## src/rtl/alu_control_pkg.sv

```systemverilog
// alu_control_pkg: shared ALU control encodings, funct codes, alu_op classes and FSM state type.
package alu_control_pkg;

    localparam logic [3:0] CTRL_AND = 4'b0000;
    localparam logic [3:0] CTRL_OR  = 4'b0001;
    localparam logic [3:0] CTRL_ADD = 4'b0010;
    localparam logic [3:0] CTRL_SUB = 4'b0110;
    localparam logic [3:0] CTRL_SLT = 4'b0111;
    localparam logic [3:0] CTRL_NOR = 4'b1100;
    localparam logic [3:0] CTRL_XOR = 4'b1101;
    localparam logic [3:0] CTRL_SLL = 4'b1000;
    localparam logic [3:0] CTRL_SRL = 4'b1001;
    localparam logic [3:0] CTRL_SRA = 4'b1010;

    localparam logic [5:0] FUNCT_ADD  = 6'b100000;
    localparam logic [5:0] FUNCT_ADDU = 6'b100001;
    localparam logic [5:0] FUNCT_SUB  = 6'b100010;
    localparam logic [5:0] FUNCT_SUBU = 6'b100011;
    localparam logic [5:0] FUNCT_AND  = 6'b100100;
    localparam logic [5:0] FUNCT_OR   = 6'b100101;
    localparam logic [5:0] FUNCT_XOR  = 6'b100110;
    localparam logic [5:0] FUNCT_NOR  = 6'b100111;
    localparam logic [5:0] FUNCT_SLT  = 6'b101010;
    localparam logic [5:0] FUNCT_SLL  = 6'b000000;
    localparam logic [5:0] FUNCT_SRL  = 6'b000010;
    localparam logic [5:0] FUNCT_SRA  = 6'b000011;

    localparam logic [2:0] ALUOP_MEM   = 3'b000;
    localparam logic [2:0] ALUOP_BR    = 3'b001;
    localparam logic [2:0] ALUOP_RTYPE = 3'b010;
    localparam logic [2:0] ALUOP_ANDI  = 3'b011;
    localparam logic [2:0] ALUOP_ORI   = 3'b100;
    localparam logic [2:0] ALUOP_SLTI  = 3'b101;
    localparam logic [2:0] ALUOP_XORI  = 3'b110;

    typedef enum logic [1:0] {IDLE, DECODE, DONE} state_t;

endpackage

```

## src/rtl/alu_control_decode.sv

```systemverilog
// alu_control_decode: combinational funct/alu_op decode to an ALU control word plus error flags.
// Shift functs (sll/srl/sra) are legal only when SHIFT_OPS_EN is defined.
module alu_control_decode
    import alu_control_pkg::*;
#(
    parameter int ALU_OP_WIDTH = 3
) (
    input  logic [5:0]              func,
    input  logic [ALU_OP_WIDTH-1:0] alu_op,
    output logic [3:0]              ctrl,
    output logic                    err_func,
    output logic                    err_op
);

    // The all-ones op code is the illegal class at either width.
    localparam logic [2:0] OP_ILL = 3'((1 << ALU_OP_WIDTH) - 1);

    logic [2:0] op;
    logic [3:0] fctrl;
    logic       fbad;

    assign op = 3'(alu_op);

    always_comb begin
        fbad  = 1'b0;
        fctrl = CTRL_ADD;
        case (func)
            FUNCT_ADD, FUNCT_ADDU: fctrl = CTRL_ADD;
            FUNCT_SUB, FUNCT_SUBU: fctrl = CTRL_SUB;
            FUNCT_AND:             fctrl = CTRL_AND;
            FUNCT_OR:              fctrl = CTRL_OR;
            FUNCT_XOR:             fctrl = CTRL_XOR;
            FUNCT_NOR:             fctrl = CTRL_NOR;
            FUNCT_SLT:             fctrl = CTRL_SLT;
`ifdef SHIFT_OPS_EN
            FUNCT_SLL:             fctrl = CTRL_SLL;
            FUNCT_SRL:             fctrl = CTRL_SRL;
            FUNCT_SRA:             fctrl = CTRL_SRA;
`endif
            default:               fbad  = 1'b1;
        endcase
    end

    always_comb begin
        err_op   = op == OP_ILL;
        err_func = !err_op && op == ALUOP_RTYPE && fbad;
        case (op)
            ALUOP_MEM:   ctrl = CTRL_ADD;
            ALUOP_BR:    ctrl = CTRL_SUB;
            ALUOP_RTYPE: ctrl = fctrl;
            ALUOP_ANDI:  ctrl = CTRL_AND;
            ALUOP_ORI:   ctrl = CTRL_OR;
            ALUOP_SLTI:  ctrl = CTRL_SLT;
            ALUOP_XORI:  ctrl = CTRL_XOR;
            default:     ctrl = CTRL_ADD;
        endcase
    end

endmodule

```

## src/rtl/alu_control_seq.sv

```systemverilog
// alu_control_seq: registered ALU control decoder (IDLE/DECODE/DONE) with error flags and saturating error count.
// Optional shift functs via SHIFT_OPS_EN (handled in alu_control_decode).
module alu_control_seq
    import alu_control_pkg::*;
#(
    parameter int         ALU_OP_WIDTH  = 3,
    parameter int         ERR_CNT_WIDTH = 8,
    parameter logic [3:0] CTRL_DEFAULT  = 4'b0010
) (
    input  logic                     clk,
    input  logic                     rst,
    input  logic                     start,
    input  logic [5:0]               func,
    input  logic [ALU_OP_WIDTH-1:0]  alu_op,
    output logic                     busy,
    output logic                     finish,
    output logic [3:0]               alu_control,
    output logic                     err_illegal_func_code,
    output logic                     err_illegal_alu_op,
    output logic [ERR_CNT_WIDTH-1:0] err_count
);

    state_t                   state_q;
    logic [5:0]               func_q;
    logic [ALU_OP_WIDTH-1:0]  op_q;
    logic                     busy_q, finish_q, err_func_q, err_op_q;
    logic [3:0]               ctrl_q, ctrl_raw, ctrl_d;
    logic                     err_func_d, err_op_d, err_any;
    logic [ERR_CNT_WIDTH-1:0] cnt_q, cnt_d;

    alu_control_decode #(.ALU_OP_WIDTH(ALU_OP_WIDTH)) u_decode (
        .func     (func_q),
        .alu_op   (op_q),
        .ctrl     (ctrl_raw),
        .err_func (err_func_d),
        .err_op   (err_op_d)
    );

    always_comb begin
        err_any = err_func_d | err_op_d;
        ctrl_d  = err_any ? CTRL_DEFAULT : ctrl_raw;
        cnt_d   = (err_any && !(&cnt_q)) ? cnt_q + 1'b1 : cnt_q;
    end

    always_ff @(posedge clk) begin
        if (rst) begin
            state_q    <= IDLE;
            func_q     <= '0;
            op_q       <= '0;
            busy_q     <= 1'b0;
            finish_q   <= 1'b0;
            ctrl_q     <= CTRL_DEFAULT;
            err_func_q <= 1'b0;
            err_op_q   <= 1'b0;
            cnt_q      <= '0;
        end else begin
            finish_q <= 1'b0;
            case (state_q)
                IDLE, DONE: begin
                    if (start) begin
                        func_q <= func;
                        op_q   <= alu_op;
                    end
                    state_q <= start ? DECODE : IDLE;
                    busy_q  <= start;
                end
                DECODE: begin
                    ctrl_q     <= ctrl_d;
                    err_func_q <= err_func_d;
                    err_op_q   <= err_op_d;
                    cnt_q      <= cnt_d;
                    finish_q   <= 1'b1;
                    state_q    <= DONE;
                end
                default: begin
                    state_q <= IDLE;
                    busy_q  <= 1'b0;
                end
            endcase
        end
    end

    assign busy                  = busy_q;
    assign finish                = finish_q;
    assign alu_control           = ctrl_q;
    assign err_illegal_func_code = err_func_q;
    assign err_illegal_alu_op    = err_op_q;
    assign err_count             = cnt_q;

endmodule

```

## config.mk

```make
export PLATFORM = asap7
export DESIGN_NAME = alu_control_seq
export DESIGN_NICKNAME = d
export VERILOG_FILES = /design/src/rtl/alu_control_pkg.sv /design/src/rtl/alu_control_decode.sv /design/src/rtl/alu_control_seq.sv
export SDC_FILE = /design/constraint.sdc
export NUM_CORES = 1
export LEC_CHECK = 0
export ABC_AREA = 1
export ABC_CLOCK_PERIOD_IN_PS = 550
export BUFFER_PORTS_ARGS = -buffer_cell BUFx2_ASAP7_75t_R
export CAP_MARGIN = 20
export CORE_MARGIN = 1.5
export CORE_UTILIZATION = 56
export CORNER = WC
export DETAILED_ROUTE_END_ITERATION = 16
export HOLD_SLACK_MARGIN = 3.0
export PLACE_DENSITY = 0.77
export SLEW_MARGIN = 20
export SYNTH_ARGS = -nofsm -noshare
export SYNTH_HDL_FRONTEND = slang
export SYNTH_HIERARCHICAL = 1
export SYNTH_MINIMUM_KEEP_SIZE = 0
export SYNTH_SLANG_ARGS = --single-unit
```

## constraint.sdc

```tcl
# times in ps, capacitances in fF
create_clock -name clk -period 550 [get_ports clk]
set_clock_uncertainty 20 [all_clocks]
set_input_delay 110 -clock clk [delete_from_list [all_inputs] [get_ports clk]]
set_output_delay 110 -clock clk [all_outputs]
set_load 2 [all_outputs]
```

==> flow_metrics.tcl, run 1 <==
set metrics [dict create \
    outcome "finished, final reports clean" \
    syn_area_um2 22.61 \
    clockBufferDepth 2 \
    register_area_um2 7.873 \
    drt_iter0_drc 29 \
    critPathSlowestCell "DFFHQNx1" \
    static-leakage-power_nw 299.1 \
    clk-insertion-delay-late_ps 77 \
    end_kind "register" \
    synthesis.nets 202 \
    initial_core_util_pct 57.64 \
    via_per_inst 5.685 \
    dp_hpwl_um 292.4 \
    multi_input_area_um2 11.87 \
    seq_area_frac_synth_pct 34.82 \
    holdWs_ps 42.61 \
    cts_tree "built" \
    grt_pass1_wl_um 618 \
    crit_path_frequent_cell "NOR2x2" \
    num-fill-cells 240 \
    grt_pass1_vias 1421 \
    nets 221 \
    avgSynthCellArea_um2 0.1190 \
    die-area_um2 87.50 \
    hold_buffers 0 \
    gr-usage-all-layers_pct 5.284 \
    core_area_um2 39.23 \
    rsz0062_at_grt "false" \
    layout_commonest_cell "INVx1" \
    crit_chain "INVx1, NAND2x1, NOR2x1, INVx1, AOI211x1, NOR2x1, NOR2x2, OAI21x1, NOR2x2, NOR2x2, NOR2x2" \
    htreeDepth 1 \
    grt-ovfl-total 0 \
    synth_ff_type "DFFHQNx1" \
    remaining_drc_errors 0 \
    antennaDiodeCount 0 \
    syn-instance-count 190 \
    setup_viol 0 \
    num_vias 1444 \
    intPower_w 0.00006509 \
    startpoint_type "register" \
    globalplace.congestion 0.4921 \
    power_frac_comb_pct 17.8 \
    p_clk_share_pct 27.1 \
    grt_max_degree 20 \
    clk_pin_slew_ps 74 \
    fin_crit_ps 515.9 \
    die_h_um 9.354 \
    slew_violations 0 \
    ios 28 \
    max_stage_delay_ps 101 \
    area_growth_pct 11.67 \
    drtAntennaViolNets 0 \
    netlist.area_leader.share_pct 34.82 \
    cts_resized 0 \
    crit_arrival_ps 551 \
    fp.dieW_um 9.354 \
    maxCapViolations 0 \
    worst_pin_slew_ps 208.5 \
    drt-total-wl_um 348 \
    worstPathMaxFanout 6 \
    ys_warn_count 33 \
    cts_made_buffers 3 \
    placementRows 23 \
    p_seq_share_pct 55.2 \
    timing.fmax_mhz 1938 \
    yosysTopAreaCell "DFFHQNx1" \
    hold_viol 0 \
    peakVddDrop_mv 1.448 \
    cts_setup_buffers 0 \
    final_cell_mix "INVx1, BUFx2, DFFHQNx1, NOR2x1, NAND2x1" \
    p_sw_w 0.00002385 \
    dr.pass1.iters 2 \
    slew_headroom_pct 34.83 \
    synth.top_cells.by_area "DFFHQNx1, NOR2x1, NAND2x1" \
    finalSetupTns_ps 0 \
    crit_type "reg -> reg" \
    io_buffers 27 \
    power_density_mw_per_mm2 3534 \
    ys_types 27 \
    swShare_pct 26.72 \
    final_layout_size_suffix_gt1_share_pct 35.10 \
    required_ps 585 \
    ys_ff_latch 27 \
    cts_num_sinks 27 \
    cts_root_buf "BUFx2" \
    async_flop_share_pct 0 \
    hold_path_class "in -> reg" \
    wl_per_cell_um 1.370 \
    period_share_pct 93.80 \
    fin_util_pct 64.36 \
]
routing by layer:
| metal | routed length, µm | track usage (%) | vias up |
|---|---|---|---|
| M1 | - | - | 617 |
| M3 | 160 | 10.48 | 67 |
| M7 | 0 | 0 | - |
| M6 | 0 | 0 | 0 |
| M4 | 31 | 2.189 | 12 |
| M2 | 151 | 11.94 | 748 |
| M5 | 5 | 0.9662 | 0 |
power by group through the flow:
stage,Sequential (W),Combinational [W],Clock [W]
finish,0.0000492,0.0000159,0.0000241
global route,0.0000494,0.0000168,0.0000255
CTS,0.0000493,0.0000160,0.0000246
detailed placement,0.0000511,0.0000159,0
global placement,0.0000511,0.0000157,0
floorplan,0.0000510,0.0000145,0
final timing paths:
check	cells past startpoint	end	slack [ps]	start
worst max register to register	11	err_count[1]$_SDFFE_PP0P_	34	op_q[1]$_SDFFE_PP0P_
worst min register to register	1	err_count[2]$_SDFFE_PP0P_	68	err_count[2]$_SDFFE_PP0P_
worst min-delay path	2	err_count[5]$_SDFFE_PP0P_	43	rst
worst max-delay path	11	err_count[1]$_SDFFE_PP0P_	34	op_q[1]$_SDFFE_PP0P_
cells in the mapped netlist (all sizes together), types with 2 or more instances:
cell type,n
NOR2,26
AO21,10
INV,38
AND3,7
OAI21,9
AND2,8
OA211,9
AOI21,7
NOR3,2
OA21,4
BUF,13
DFFHQN,27
NAND2,24
flip-flops by register name, indices dropped and copies added, names as in the netlist:
name                   cells
state_q                    2
err_count                  8
func_q                     6
alu_control                4
busy                       1
op_q                       3
finish                     1
err_illegal_func_code      1
err_illegal_alu_op         1
worst max-delay path, delay by kind of cell (launching register included):
family | cells | cell delay [ps]
flip-flops | 1 | 101
AND/OR/NAND/NOR | 7 | 216
AO/OA/AOI/OAI | 2 | 89
buffers and inverters | 2 | 65
final cells by class:
cell class | count | area share, %
Multi-Input combinational cell | 112 | 47.00
Sequential cell | 27 | 31.18
Inverter | 38 | 7.044
Tap cell | 46 | 5.312
Timing Repair Buffer | 27 | 7.794
Clock buffer | 4 | 1.674
per-stage QoR:
step	setup WS, ps	std cells	cell area [µm²]	total power [W]
2_1_floorplan	77.94	190	22.61	0.00006550
3_3_place_gp	61.59	250	24.83	0.00006671
3_5_place_dp	50.75	250	24.83	0.00006701
4_1_cts	36.02	254	25.25	0.00008987
5_1_grt	5.665	254	25.25	0.00009172
6_report	34.12	254	25.25	0.00008924
kinds of logic after synthesis:
family	after synthesis	share of synthesized area, %
AND/OR/NAND/NOR	70	31.72
buffers and inverters	51	12.70
AO/OA/AOI/OAI	40	19.34
flip-flops	27	34.82
XOR/XNOR	2	1.418
Power figures use the tool's default switching activity.
==> run 2: changes to the inputs <==
Settings changed: PLACE_DENSITY 0.77 to 0.81.
==> run 2 against run 1 <==
Net effect:
- final cell count did not move
- wire length rose by 4.9%
- non-clock buffer count did not move
- register-to-register slack got worse by 9 ps
- first-iteration DRC count fell by 62%
- critical endpoint unchanged
- highest routed layer unchanged
==> flow_metrics.tcl, run 2 (synthesis results as in run 1) <==
set metrics [dict create \
    outcome "finished, final reports clean" \
    cts_root_buf "BUFx2" \
    p_sw_w 0.00002335 \
    cts_setup_buffers 0 \
    wl_m2_um 137 \
    core_area_um2 39.23 \
    final_layout_size_suffix_gt1_share_pct 35.10 \
    r2r_slack_ps 25 \
    placementRows 23 \
    crit_type "reg -> reg" \
    layout_commonest_cell "INVx1" \
    power_frac_comb_pct 19.1 \
    drt_iter0_drc 11 \
    crit_path_end "err_count[1]$_SDFFE_PP0P_" \
    m4_length_um 35 \
    reg2reg_depth 11 \
    route.m3.wl_um 178 \
    gr-usage-all-layers_pct 5.366 \
    worstPathMaxFanout 6 \
    swShare_pct 27.78 \
    cts_num_sinks 27 \
    startpoint_type "register" \
    antennaDiodeCount 0 \
    remaining_drc_errors 0 \
    via_per_inst 5.657 \
    hold_viol 0 \
    timing.fmax_mhz 1906 \
    slew_violations 0 \
    ios 28 \
    fin_util_pct 64.03 \
    finalSetupTns_ps 0 \
    maxCapViolations 0 \
    p_clk_share_pct 22.4 \
    wl_per_cell_um 1.437 \
    intPower_w 0.00006043 \
    initial_core_util_pct 57.64 \
    clk-insertion-delay-late_ps 75 \
    die_h_um 9.354 \
    nets 221 \
    power_density_mw_per_mm2 3347 \
    grt_max_degree 20 \
    largest_reg_flops 8 \
    r2r-start "func_q[3]$_SDFFE_PP0P_" \
    drt-total-wl_um 365 \
    io_buffers 27 \
    fp.dieW_um 9.354 \
    fin_crit_ps 524.6 \
    slew_headroom_pct 34.58 \
    crit_chain "INVx1, INVx2, NOR2x1, AND3x4, AOI211x1, NOR2x1, NOR2x2, OAI21x1, NOR2x2, NOR2x2, NOR2x2" \
    critPathSlowestCell "DFFHQNx1" \
    max_stage_delay_ps 98 \
    crit_start "func_q[3]$_SDFFE_PP0P_" \
    rsz0062_at_grt "false" \
    dpl_cell_area_um2 24.83 \
    num-fill-cells 210 \
    globalplace.congestion 0.4859 \
    regToRegEndpoint "err_count[1]$_SDFFE_PP0P_" \
    cts_made_buffers 3 \
    htreeDepth 1 \
    end_kind "register" \
    grt_pass1_wl_um 612 \
    die-area_um2 87.50 \
    setup_viol 0 \
    cts_resized 0 \
    clk_pin_slew_ps 68 \
    worst_pin_slew_ps 209.3 \
    area_growth_pct 11.09 \
    static-leakage-power_nw 295.8 \
    hold_buffers 0 \
    crit_path_frequent_cell "NOR2x2" \
    crit_arrival_ps 560 \
    grt-ovfl-total 0 \
    register_area_um2 7.873 \
    final_cell_area_um2 25.12 \
    dr.pass1.iters 2 \
    grt_pass1_vias 1434 \
    peakVddDrop_mv 1.173 \
    final_cell_mix "INVx1, BUFx2, DFFHQNx1, NOR2x1, NAND2x1" \
    clockBufferDepth 2 \
    drtAntennaViolNets 0 \
    hold_path_class "in -> reg" \
    required_ps 585 \
    p_seq_share_pct 58.5 \
    num_vias 1437 \
    cts_tree "built" \
    period_share_pct 95.38 \
    multi_input_area_um2 11.87 \
    dp_hpwl_um 305.6 \
]
-- run 2: changes by cell type in the layout (fill, tap and decap cells not counted) --
cell,before,now
BUFx2,30,31
BUFx10,1,0
-- run 2: final cells by class --
| cell class | count | share of cell area, % |
|---|---|---|
| clock buffer | 4 | 1.161 |
| inverter | 38 | 7.081 |
| multi-input combinational | 112 | 47.24 |
| sequential | 27 | 31.34 |
| tap | 46 | 5.340 |
| timing repair buffer | 27 | 7.835 |
-- run 2: through the flow --
stage / hold WS (ps) / power (W) / worst slack, ps / std cells
after floorplan: 63.61 / 0.00006550 / 77.94 / 190
after global placement: 66.22 / 0.00006667 / 61.50 / 250
after detailed placement: 67.48 / 0.00006719 / 37.38 / 250
after CTS: 41.08 / 0.00008469 / 28.00 / 254
after global routing: 35.87 / 0.00008672 / 8.102 / 254
final: 43.17 / 0.00008408 / 25.43 / 254
-- run 2: power by group through the flow --
stage	clock [W]	sequential [W]	combinational, W
finish	0.0000188	0.0000492	0.0000160
global route	0.0000204	0.0000494	0.0000169
CTS	0.0000193	0.0000493	0.0000161
detailed placement	0	0.0000511	0.0000161
global placement	0	0.0000511	0.0000156
floorplan	0	0.0000510	0.0000145
-- run 2: worst max-delay path, delay by kind of cell (launching register included) --
family,cells,cell delay [ps]
AO/OA/AOI/OAI,2,93
buffers and inverters,2,57
flip-flops,1,98
AND/OR/NAND/NOR,7,234
-- run 2: how the worst min path moves through the flow --
stage	start	end	slack, ps	cells past startpoint
finish	rst	err_count[5]$_SDFFE_PP0P_	43	2
global route	rst	err_count[5]$_SDFFE_PP0P_	36	2
CTS	rst	err_count[5]$_SDFFE_PP0P_	41	2
detailed placement	err_count[2]$_SDFFE_PP0P_	err_count[2]$_SDFFE_PP0P_	67	1
global placement	err_count[2]$_SDFFE_PP0P_	err_count[2]$_SDFFE_PP0P_	66	1
floorplan	err_count[2]$_SDFFE_PP0P_	err_count[2]$_SDFFE_PP0P_	64	1
-- run 2: per-layer routing --
layer | vias to the layer above | part of all wire, % | global-route usage, %
M1 | 617 | - | -
M2 | 743 | 38 | 11.17
M3 | 63 | 49 | 10.66
M4 | 14 | 9.6 | 2.375
M5 | 0 | 3.6 | 1.932
M6 | 0 | 0 | 0
M7 | - | 0 | 0
==> run 3: changes to the inputs <==
Settings changed: ABC_CLOCK_PERIOD_IN_PS 550 to 510, CORE_MARGIN 1.5 to 2.
Clock period 550 ps to 510 ps, I/O delays scaled along.
==> run 3 against run 2 <==
Net effect:
- critical path depth stayed put
- clock-buffer cell count stayed put
- combinational power is 10% higher
- largest cell class unchanged
- via count is 3.1% higher
==> flow_metrics.tcl, run 3 (synthesis results as in run 1) <==
set metrics [dict create \
    outcome "finished, final reports clean" \
    htreeDepth 1 \
    nets 226 \
    worst_pin_slew_ps 204.0 \
    power_density_mw_per_mm2 3583 \
    grt_pass1_wl_um 623 \
    timing.fmax_mhz 2057 \
    hold_viol 0 \
    cts_tree "built" \
    crit_chain "INVx1, INVx2, NOR2x1, AND3x4, AOI211x1, NOR2x1, NOR2x2, OAI21x1, BUFx2, OAI21x1, NOR2x1" \
    die-area_um2 107.2 \
    remaining_drc_errors 0 \
    core_area_um2 37.21 \
    finalSetupTns_ps 0 \
    slew_headroom_pct 36.26 \
    end_kind "register" \
    grt-ovfl-total 0 \
    clockBufferDepth 2 \
    layout.cells.non_filler 257 \
    static-leakage-power_nw 304.9 \
    fin_ws_ps 23.91 \
    initial_core_util_pct 60.78 \
    final_layout_size_suffix_gt1_share_pct 37.09 \
    ios 28 \
    gr-usage-all-layers_pct 4.289 \
    globalplace.congestion 0.4937 \
    use_m3_pct 8.017 \
    peakVddDrop_mv 1.313 \
    placementRows 22 \
    place_ws_ps 19.44 \
    via_per_inst 5.763 \
    grt_max_degree 20 \
    hold_depth 2 \
    required_ps 546 \
    period_share_pct 95.31 \
    place_inst 250 \
    grt_most_used_layer "M2" \
    crit_type "reg -> reg" \
    dr.pass1.iters 2 \
    antennaDiodeCount 0 \
    num-fill-cells 203 \
    wl_per_cell_um 1.416 \
    crit_path_frequent_cell "NOR2x1" \
    crit_arrival_ps 522 \
    fin_crit_ps 486.1 \
    worstPathMaxFanout 5 \
    dp_hpwl_um 302.1 \
    m2_usage_pct 9.421 \
    drt_iter0_drc 32 \
    p_total_w 0.00009122 \
    fp.dieW_um 10.35 \
    grt_pass1_vias 1398 \
    grt_use_m4_pct 2.104 \
    final_cell_mix "BUFx2, INVx1, DFFHQNx1, NOR2x1, NAND2x1" \
    startpoint_type "register" \
    max_stage_delay_ps 99 \
    hold_buffers 0 \
    r2r_slack_ps 24 \
    slew_violations 0 \
    maxCapViolations 0 \
    critPathSlowestCell "DFFHQNx1" \
    io_buffers 27 \
    rsz0062_at_grt "false" \
    clk_pin_slew_ps 68 \
    hold_path_class "in -> reg" \
    setup_viol 0 \
    cts_num_sinks 27 \
    largest_reg_flops 8 \
    reg2reg_depth 11 \
    fin_util_pct 68.42 \
    cts_made_buffers 3 \
    layout_commonest_cell "BUFx2" \
    num_vias 1481 \
    cts_root_buf "BUFx2" \
    drt-total-wl_um 364 \
    die_h_um 10.35 \
    drtAntennaViolNets 0 \
    clk-insertion-delay-late_ps 76 \
    area_growth_pct 12.57 \
]
## run 3: changes by cell type in the layout (fill, tap and decap cells not counted), sizes merged
cell	before	now
BUF	31	36
## run 3: layer usage
layer / up-vias / wire (µm)
M7: - / 0
M6: 0 / 0
M5: 0 / 9
M4: 12 / 34
M3: 75 / 165
M2: 767 / 155
M1: 627 / -
## run 3: worst max-delay path, delay by kind of cell, from the launching register on
family / cells / cell delay [ps]
AOI/OAI and AO/OA: 3 / 73
and+or+nand+nor: 5 / 162
buffers and inverters: 3 / 110
DFF: 1 / 99
## run 3: through the flow
stage	cell area [µm²]	hold WS (ps)
after floorplan	22.61	63.61
after global placement	24.92	66.42
after detailed placement	24.92	67.58
after CTS	25.21	33.74
after global routing	25.46	30.53
final	25.46	35.71
## run 3: final timing paths
path                             startpoint                        end
setup / recovery     func_q[3]$_SDFFE_PP0P_  err_count[3]$_SDFFE_PP0P_
hold / removal                          rst  err_count[5]$_SDFFE_PP0P_
setup reg to reg     func_q[3]$_SDFFE_PP0P_  err_count[3]$_SDFFE_PP0P_
hold reg to reg   err_count[2]$_SDFFE_PP0P_  err_count[2]$_SDFFE_PP0P_
## run 3: final cells by class
cell class,instances,area (µm²),area share [%]
flip-flops and latches,27,7.873,30.93
well taps,44,1.283,5.040
multi-input cells,112,11.87,46.62
inverters,38,1.793,7.045
repair buffers,32,2.347,9.221
clock buffers,4,0.2916,1.145
## run 3: power breakdown
| part | switching, W | total (W) | internal (W) |
|---|---|---|---|
| clock network | 0.0000143 | 0.0000205 | 0.00000625 |
| logic | 0.00000968 | 0.0000176 | 0.00000768 |
| registers | 0.00000142 | 0.0000531 | 0.0000516 |
| total | 0.0000254 | 0.0000912 | 0.0000655 |
## run 3: what timing repair did
item	CTS	global route
hold endpoints to repair	0	0
endpoints found under the setup margin	0	3
setup buffers	0	3
gates resized for setup	0	1
